File: src/rtl/median3_h_filter.sv
// -----------------------------------------------------------------------------
// median3_h_filter
//   Horizontal 3-tap median filter for a video pixel stream. s_tuser marks the
//   first pixel of a frame, s_tlast the last pixel of a line. Each colour
//   component is filtered independently as an unsigned value. Line edges are
//   handled by replicating the edge pixel, so the first output uses
//   med(p0,p0,p1) and the last uses med(pN-2,pN-1,pN-1).
//
//   The filter enable is sampled only on the first pixel of a frame. While
//   disabled, the centre pixel is forwarded through the same pipeline, so the
//   output timing is identical whether or not the filter is active.
//
//   Pipeline: a two-deep pixel history (prev, cur) plus one output register.
//   Output pixel n is loaded when input pixel n+1 arrives. The last pixel of
//   a line is emitted by a dedicated FLUSH cycle, which is the single input
//   bubble per line.
// -----------------------------------------------------------------------------
module median3_h_filter #(
    parameter int PX_WIDTH = 10,
    parameter int COMP_CNT = 3
) (
    input  logic                         clk_i,
    input  logic                         rst_i,
    input  logic                         en_i,
    input  logic                         s_tvalid,
    output logic                         s_tready,
    input  logic [PX_WIDTH*COMP_CNT-1:0] s_tdata,
    input  logic                         s_tuser,
    input  logic                         s_tlast,
    output logic                         m_tvalid,
    input  logic                         m_tready,
    output logic [PX_WIDTH*COMP_CNT-1:0] m_tdata,
    output logic                         m_tuser,
    output logic                         m_tlast
);

    localparam int TDATA_W = PX_WIDTH * COMP_CNT;

    // EMPTY : no pixel of the current line is held
    // HOLD  : at least one pixel held, waiting for its right neighbour
    // FLUSH : end of line seen, last pixel still to be emitted
    typedef enum logic [1:0] {
        ST_EMPTY = 2'd0,
        ST_HOLD  = 2'd1,
        ST_FLUSH = 2'd2
    } state_t;

    // -------------------------------------------------------------------------
    // Median helpers
    // -------------------------------------------------------------------------

    // Unsigned median of three: max(min(a,b), min(max(a,b),c)).
    function automatic logic [PX_WIDTH-1:0] med3_comp(
        input logic [PX_WIDTH-1:0] a,
        input logic [PX_WIDTH-1:0] b,
        input logic [PX_WIDTH-1:0] c
    );
        logic [PX_WIDTH-1:0] lo_ab;
        logic [PX_WIDTH-1:0] hi_ab;
        logic [PX_WIDTH-1:0] lo_hc;
        if (a < b) begin
            lo_ab = a;
            hi_ab = b;
        end else begin
            lo_ab = b;
            hi_ab = a;
        end
        if (hi_ab < c) begin
            lo_hc = hi_ab;
        end else begin
            lo_hc = c;
        end
        if (lo_ab > lo_hc) begin
            return lo_ab;
        end else begin
            return lo_hc;
        end
    endfunction

    // Component-wise median of three packed pixels.
    function automatic logic [TDATA_W-1:0] med3_pix(
        input logic [TDATA_W-1:0] a,
        input logic [TDATA_W-1:0] b,
        input logic [TDATA_W-1:0] c
    );
        logic [TDATA_W-1:0] res;
        res = '0;
        for (int k = 0; k < COMP_CNT; k++) begin
            res[k*PX_WIDTH +: PX_WIDTH] = med3_comp(a[k*PX_WIDTH +: PX_WIDTH],
                                                    b[k*PX_WIDTH +: PX_WIDTH],
                                                    c[k*PX_WIDTH +: PX_WIDTH]);
        end
        return res;
    endfunction

    // -------------------------------------------------------------------------
    // State
    // -------------------------------------------------------------------------
    state_t               r_state;
    logic [TDATA_W-1:0]   r_prev;
    logic [TDATA_W-1:0]   r_cur;
    logic                 r_cur_sof;
    logic                 r_en_frame;

    logic                 r_out_valid;
    logic [TDATA_W-1:0]   r_out_data;
    logic                 r_out_user;
    logic                 r_out_last;

    // -------------------------------------------------------------------------
    // Combinational control
    // -------------------------------------------------------------------------
    state_t               w_state_nxt;
    logic                 w_out_free;
    logic                 w_s_tready;
    logic                 w_accept;
    logic                 w_load;
    logic [TDATA_W-1:0]   w_load_data;
    logic                 w_load_user;
    logic                 w_load_last;
    logic                 w_hist_first;
    logic                 w_hist_shift;
    logic                 w_latch_en;
    logic [TDATA_W-1:0]   w_med_mid;
    logic [TDATA_W-1:0]   w_med_edge;

    // Median candidates: interior pixel (right neighbour is the incoming beat)
    // and last pixel of the line (right neighbour replicated from cur).
    always_comb begin
        w_med_mid  = med3_pix(r_prev, r_cur, s_tdata);
        w_med_edge = med3_pix(r_prev, r_cur, r_cur);
    end

    // Output slot is free when it is empty or being drained this cycle; input
    // is accepted only when the FSM can place the resulting output.
    always_comb begin
        w_out_free = (!r_out_valid) || m_tready;
        w_s_tready = 1'b0;
        case (r_state)
            ST_EMPTY: w_s_tready = 1'b1;
            ST_HOLD:  w_s_tready = w_out_free;
            ST_FLUSH: w_s_tready = 1'b0;
            default:  w_s_tready = 1'b0;
        endcase
        w_accept = s_tvalid && w_s_tready;
    end

    // FSM next state, output-register load and pixel-history control.
    always_comb begin
        w_state_nxt  = r_state;
        w_load       = 1'b0;
        w_load_data  = r_cur;
        w_load_user  = r_cur_sof;
        w_load_last  = 1'b0;
        w_hist_first = 1'b0;
        w_hist_shift = 1'b0;
        w_latch_en   = 1'b0;
        case (r_state)
            ST_EMPTY: begin
                if (w_accept) begin
                    w_hist_first = 1'b1;
                    w_latch_en   = s_tuser;
                    if (s_tlast) begin
                        w_state_nxt = ST_FLUSH;
                    end else begin
                        w_state_nxt = ST_HOLD;
                    end
                end else begin
                    w_state_nxt = ST_EMPTY;
                end
            end
            ST_HOLD: begin
                if (w_accept) begin
                    w_load       = 1'b1;
                    w_load_data  = r_en_frame ? w_med_mid : r_cur;
                    w_load_user  = r_cur_sof;
                    w_load_last  = 1'b0;
                    w_hist_shift = 1'b1;
                    if (s_tlast) begin
                        w_state_nxt = ST_FLUSH;
                    end else begin
                        w_state_nxt = ST_HOLD;
                    end
                end else begin
                    w_state_nxt = ST_HOLD;
                end
            end
            ST_FLUSH: begin
                if (w_out_free) begin
                    w_load      = 1'b1;
                    w_load_data = r_en_frame ? w_med_edge : r_cur;
                    w_load_user = r_cur_sof;
                    w_load_last = 1'b1;
                    w_state_nxt = ST_EMPTY;
                end else begin
                    w_state_nxt = ST_FLUSH;
                end
            end
            default: begin
                w_state_nxt = ST_EMPTY;
            end
        endcase
    end

    // -------------------------------------------------------------------------
    // Sequential logic
    // -------------------------------------------------------------------------

    // FSM state register; reset drops any partially received line.
    always_ff @(posedge clk_i) begin
        if (rst_i) begin
            r_state <= ST_EMPTY;
        end else begin
            r_state <= w_state_nxt;
        end
    end

    // Pixel history: the first pixel of a line fills both taps (left-edge
    // replication), later pixels shift the window by one.
    always_ff @(posedge clk_i) begin
        if (rst_i) begin
            r_prev    <= '0;
            r_cur     <= '0;
            r_cur_sof <= 1'b0;
        end else if (w_hist_first) begin
            r_prev    <= s_tdata;
            r_cur     <= s_tdata;
            r_cur_sof <= s_tuser;
        end else if (w_hist_shift) begin
            r_prev    <= r_cur;
            r_cur     <= s_tdata;
            r_cur_sof <= s_tuser;
        end else begin
            r_prev    <= r_prev;
            r_cur     <= r_cur;
            r_cur_sof <= r_cur_sof;
        end
    end

    // Frame-level enable, sampled on the first pixel of a frame only.
    always_ff @(posedge clk_i) begin
        if (rst_i) begin
            r_en_frame <= 1'b1;
        end else if (w_latch_en) begin
            r_en_frame <= en_i;
        end else begin
            r_en_frame <= r_en_frame;
        end
    end

    // Output register: loads a new pixel, drains on m_tready, holds on stall.
    always_ff @(posedge clk_i) begin
        if (rst_i) begin
            r_out_valid <= 1'b0;
            r_out_data  <= '0;
            r_out_user  <= 1'b0;
            r_out_last  <= 1'b0;
        end else if (w_load) begin
            r_out_valid <= 1'b1;
            r_out_data  <= w_load_data;
            r_out_user  <= w_load_user;
            r_out_last  <= w_load_last;
        end else if (m_tready) begin
            r_out_valid <= 1'b0;
            r_out_data  <= r_out_data;
            r_out_user  <= r_out_user;
            r_out_last  <= r_out_last;
        end else begin
            r_out_valid <= r_out_valid;
            r_out_data  <= r_out_data;
            r_out_user  <= r_out_user;
            r_out_last  <= r_out_last;
        end
    end

    assign s_tready = w_s_tready;
    assign m_tvalid = r_out_valid;
    assign m_tdata  = r_out_data;
    assign m_tuser  = r_out_user;
    assign m_tlast  = r_out_last;

endmodule

File: config.mk
export PLATFORM = asap7
export DESIGN_NAME = median3_h_filter
export DESIGN_NICKNAME = d
export VERILOG_FILES = /design/src/rtl/median3_h_filter.sv
export SDC_FILE = /design/constraint.sdc
export NUM_CORES = 1
export LEC_CHECK = 0
export ABC_AREA = 0
export BUFFER_PORTS_ARGS = -buffer_cell BUFx2_ASAP7_75t_R
export CELL_PAD_IN_SITES_DETAIL_PLACEMENT = 1
export CELL_PAD_IN_SITES_GLOBAL_PLACEMENT = 1
export CORE_MARGIN = 1.2
export CORE_UTILIZATION = 44
export CORNER = WC
export DETAILED_ROUTE_END_ITERATION = 8
export PLACE_DENSITY = 0.88
export SKIP_LAST_GASP = 1
export SLEW_MARGIN = 20
export SYNTH_ARGS = -nofsm -noshare
export SYNTH_HDL_FRONTEND = slang
export SYNTH_SLANG_ARGS = --single-unit
File: constraint.sdc
# times in ps, capacitances in fF
create_clock -name clk_i -period 1035 [get_ports clk_i]
set_clock_uncertainty 5 [all_clocks]
set_input_delay 103.5 -clock clk_i [delete_from_list [all_inputs] [get_ports clk_i]]
set_output_delay 103.5 -clock clk_i [all_outputs]
set_load 1 [all_outputs]
==> impl_results.md, run 1 <==
* Average size of a mapped cell at 0.117 um2
* Crit start category: register
* H-Tree Depth at 3
* Routed Antenna Nets at 0
* CTS buffer count at 9
* Worst relative slew slack at 20.4%
* Max_cap viols at 0
* Worst Max-Slew Pin Slew at 255 ps
* Final hold violations at 0
* Async SR Flop Fraction at 0%
* DP Worst Slack at -25.2 ps
* Layout filler cell count at 2,168
* Comb power frac at 70.3%
* Switching Power at 235 uW
* Via count at 12,300
* Max Root-Sink Buffers at 2
* Failing checks: setup timing
* Unrepaired setup endpoints after global routing: true
* GPL Wtd Cong at 0.594
* Final worst path period need at 1047 ps
* Post-synth top area cell: DFFHQNx1
* First-pass GRT wire length at 5.77 mm
* Worst-path clk slew at 53 ps
* Share of layout cells above drive strength 1 at 47.9%
* M2 usage at 25.1%
* Routed Wire Length at 4.06 mm
* Row count at 64
* Req. time, crit path at 1131 ps
* Share of the synthesized area in the top cell type at 20.6%
* Clk pwr share at 10.2%
* Pleak at 1.76 uW
* Max-slew violation count at 0
* Hold_buf cts at 0
* Worst vdd ir at 0.870 mV
* Placed inst area at 146 um2
* Sw Ratio at 42.9%
* Setup TNS at -85.9 ps
* Hold Path Class: primary input to register
* IO Pins at 71
* Ranking of synthesized cells by area: DFFHQNx1 (21%), OA211x2 (9.1%), AO21x1 (6.7%), BUFx2 (6.1%), AOI211x1 (6.0%)
* Number of remaining DRC errors at 0
* Most common cell after layout, fill and taps aside: BUFx2
* Status: finished with violations
* Cell Pwr Density at 3510 nW/um2
* Final WS setup at -12.0 ps
* Sequential area share after synthesis at 20.6%
* Flops & latches, synth at 97
* Sequential fraction of design power at 19.5%
* Clk Latency, worst-skew pair at 104 ps
* # nets final at 1,362
* Die area at 403 um2
* Total gr overflow at 0
* Synth warn at 1
* Starting Density at 45.2%
* Routed vias/inst at 8.41
* Crit end category: register
* Post-route non-filler standard cell count at 1,458
* Syn Inst Count at 1,179
* Design area at 156 um2
* Number of global-route vias before repair at 11,100
* M4 Usage GRT at 1.80%
* CP Class: register to register
* Critical-path maximum fanout at 6
* # setup viols final at 14
* Final HPWL DP at 2.73 mm
* Synth unique cells at 48
* CTS root buffer: BUFx4
* Post-layout util at 51.2%
* Die X at 20.1 um
* Top FF cell, synth: DFFHQNx1
* Drt pass-1 iters at 4
* # diodes at 0
* Synth-to-Final Area Change at 13.3%
* Worst EP arrival at 1143 ps
* CTS tree: built
* Mapped Nets at 1,216
* Die H at 20.1 um
* Final Cycle Share at 101%
* Largest net degree at the start of global routing at 52
* GRT Max-Usage Layer: M2
* Mapped Area at 138 um2
* Wire per inst at 2.78 um
* Placed Cells incl. Taps at 1,378
* M3 global-route usage at 23.5%
* CORE AREA at 304 um2
* GRT Util Overall at 10.9%
* Starting DRT DRC Count at 312
* Port bufs at 70
* FMAX at 0.955 GHz
* CTS Sinks at 97
* Most frequent cells in the layout: BUFx2 (222), OA211x2 (107), AO21x1 (103), INVx1 (103), DFFHQNx1 (96)
* Int Pwr at 311 uW
* R2R Setup Slk at -12 ps
## flip-flops by register name, indices dropped and copies added, names as in the netlist
| name | count |
|---|---|
| m_tuser | 1 |
| m_tdata | 30 |
| r_prev | 30 |
| r_cur | 30 |
| m_tvalid | 1 |
| r_cur_sof | 1 |
| r_en_frame | 1 |
| m_tlast | 1 |
| r_state | 2 |
## synthesized netlist by cell type (17+ instances only)
library cell	count
OR2x2	40
OA21x2	62
AOI21x1	35
AOI211x1	47
AND4x1	17
NAND2x1	88
AND3x1	47
BUFx2	116
DFFHQNx1	97
XOR2x2	21
AO21x1	106
INVx1	107
AND2x2	42
OA211x2	107
NOR2x1	25
MAJx2	22
OR3x1	41
## repair_timing
item,in CTS,in global routing
cloned,3,3
gates resized for setup,14,31
pin swaps,9,37
setup buffers,25,29
setup endpoints to repair,21,29
## power groups by stage
stage          Sequential, uW  Clock, uW  Combinational, uW
2_1_floorplan             110          0                305
3_3_place_gp              110          0                343
3_5_place_dp              111          0                350
4_1_cts                   107       55.5                363
5_1_grt                   107       58.3                399
6_report                  107       55.7                385
## worst max-delay path, cell delays in order, from the launching register on
cell and delay, ps:
DFFHQNx1 107, INVx2 32, AO222x2 70, OR4x1 66
BUFx2 45, AND5x1 44, OR4x1 61, OR2x2 46
AO31x2 29, OR5x1 73, BUFx3 40, OA211x2 51
AOI21x1 26, XOR2x2 40, AND4x1 55, AND5x1 64
AO211x2 51, BUFx6f 37, NAND2x1 14, OA211x2 51
OA21x2 38
## layer usage
metal / routed length (um) / part of all wire (%)
M2: 1440 / 35
M3: 2090 / 51
M4: 448 / 11
M5: 83 / 2.0
M6: 4 / 0.099
M7: 0 / 0
## through the flow
stage / hold WS, ps / total power (uW)
finish: 42.8 / 547
global route: 36.2 / 564
CTS: 40.6 / 526
detailed placement: 81.1 / 461
global placement: 81.6 / 454
floorplan: 77.5 / 415
## cells by family after synthesis
group,count (synthesis),share of synthesized area (%)
compound gates,448,39.6
xor+xnor,32,3.74
fa+ha+maj,22,2.10
buf+inv,243,11.2
flops,97,20.6
simple gates,337,22.8
## final timing paths
path	from	to	depth (start not counted)
hold / removal	s_tdata[23]	r_cur[23]	2
setup / recovery	r_prev[3]	m_tdata[3]	20
setup reg to reg	r_prev[3]	m_tdata[3]	20
hold reg to reg	m_tdata[9]	m_tdata[9]	1
## final cells by class
type / count / area, um2 / share of cell area, %
Clock buffer: 10 / 1.12 / 0.721
Clock inverter: 6 / 1.30 / 0.833
Inverter: 110 / 4.91 / 3.15
Multi-Input combinational cell: 841 / 95.2 / 61.1
Sequential cell: 97 / 28.3 / 18.2
Tap cell: 128 / 3.73 / 2.40
Timing Repair Buffer: 266 / 21.2 / 13.6
Note: power is estimated with default switching activity, not from simulation.
==> run 2, diff against run 1 <==
Settings changed: CORE_MARGIN 1.2 to default.
==> run 2 against run 1 <==
Effect of this change:
- the flow still finishes with violations (setup timing)
- routed wire length shrank 6.2%
- first-iteration DRC count shrank 4.5%
- register-to-register slack lost 13 ps
- sequential share of layout area grew 0.39 points
- combinational power shrank 2%
- critical endpoint is now m_tdata[17]
==> impl_results.md, run 2 (synthesized netlist as in run 1, its figures left out) <==
* Status: finished with violations
* Failing checks: setup timing
* CP Cell Sequence: BUFx3 > BUFx6f > NAND2x2 > AND4x1 > AOI221x1 > BUFx6f > AND3x4 > OA21x2 > OR4x1 > OR4x1 > AND3x4 > OA211x2 > AOI211x1 > MAJx2 > AND5x2 > AO211x2 > OR2x2 > AO21x1 > AND4x1
* Post-layout util at 49.3%
* Die X at 19.7 um
* Hold_buf cts at 0
* Via count at 11,900
* Starting Density at 44.5%
* Routed Antenna Nets at 0
* Final hold violations at 0
* Worst vdd ir at 1.18 mV
* GPL Wtd Cong at 0.608
* Unrepaired setup endpoints after global routing: true
* CP Class: register to register
* Starting DRT DRC Count at 298
* Multi-input logic area at 94.9 um2
* Crit start category: register
* Worst relative slew slack at 26.9%
* Most frequent cells in the layout: BUFx2 (194), OA211x2 (107), AO21x1 (103), INVx1 (99), DFFHQNx1 (97)
* Number of cells on the worst hold path at 2
* Worst EP arrival at 1136 ps
* CTS buffer count at 9
* # nets final at 1,327
* IO Pins at 71
* CTS Sinks at 97
* Final HPWL DP at 2.69 mm
* Final WS setup at -25.0 ps
* Total gr overflow at 0
* First-pass GRT wire length at 5.67 mm
* Placed Cells incl. Taps at 1,367
* H-Tree Depth at 3
* Largest net degree at the start of global routing at 44
* Post-route non-filler standard cell count at 1,424
* Port bufs at 70
* Hold Path Class: primary input to register
* Final Cycle Share at 102%
* Most common cell after layout, fill and taps aside: BUFx2
* Worst Max-Slew Pin Slew at 234 ps
* Clk Latency, worst-skew pair at 104 ps
* Worst hold slack at 47.9 ps
* CP max stage delay at 100 ps
* Max Root-Sink Buffers at 2
* GRT Util Overall at 11.3%
* Share of layout cells above drive strength 1 at 46.5%
* Slowest cell on the critical path: DFFHQNx1
* Max_cap viols at 0
* # setup viols final at 10
* CORE AREA at 309 um2
* Worst-path clk slew at 51 ps
* CTS tree: built
* Die area at 387 um2
* Critical-path maximum fanout at 7
* WP buf/inv at 3
* Max-slew violation count at 0
* Die H at 19.7 um
* CTS root buffer: BUFx4
* Crit end category: register
* Routed Wire Length at 3.81 mm
* CP Depth at 19
* Drt pass-1 iters at 4
* Row count at 65
* Req. time, crit path at 1111 ps
* Synth-to-Final Area Change at 10.8%
* DP Worst Slack at -23.1 ps
* Pleak at 1.72 uW
* Crit path max-delay family: simple AND/OR/NAND/NOR gates
* Final worst path period need at 1060 ps
* # diodes at 0
* Cell Pwr Density at 3540 nW/um2
* Layout filler cell count at 2,132
* FMAX at 0.943 GHz
* Routed vias/inst at 8.37
* Number of remaining DRC errors at 0
* R2R depth at 19
* Power after layout at 539 uW
* Wire per inst at 2.67 um
* Number of global-route vias before repair at 11,000
* Seq. cell area at 28.3 um2
==> run 2: power by group <==
part           switching [uW]  leakage [uW]  internal (uW)  total, uW
combinational             187          1.42            188        376
sequential               6.72         0.269           99.6        107
clock                    32.3        0.0324           23.8       56.1
total                     226          1.72            311        539
==> run 2: worst paths after layout <==
path | start | to | slack (ps)
max | r_prev[15] | m_tdata[17] | -25
min | s_tdata[21] | r_cur[21] | 48
max reg2reg | r_prev[15] | m_tdata[17] | -25
min reg2reg | m_tdata[9] | m_tdata[9] | 81
==> run 2: repair_timing <==
| item | in CTS | in global routing |
|---|---|---|
| setup endpoints to repair | 18 | 28 |
| pin swaps | 13 | 29 |
| hold endpoints to repair | 0 | 0 |
| cloned | 4 | 2 |
| gates resized for setup | 10 | 35 |
| setup buffers | 12 | 25 |
==> run 2: area by class of cell <==
type                            instances  share of cell area [%]
Clock buffer                           12                    1.04
Inverter                              110                    3.27
Tap cell                              130                    2.49
Multi-Input combinational cell        840                    62.3
Timing Repair Buffer                  232                    12.2
Clock inverter                          3                   0.163
Sequential cell                        97                    18.6
==> run 2: through the flow <==
stage | cell area (um2) | TNS, ps
final | 152 | -148
after global routing | 152 | -413
after CTS | 149 | 0
after detailed placement | 146 | -136
after global placement | 146 | -5.07
after floorplan | 138 | -55.8
==> run 2: metal layers <==
metal	routed length [um]	global-route usage, %	vias to the layer above	part of all wire (%)
M1	-	-	4455	-
M4	448	2.48	67	12
M6	0	0	0	0
M7	0	0	-	0
M3	1960	24.1	783	51
M5	70	2.06	0	1.8
M2	1330	25.7	6609	35
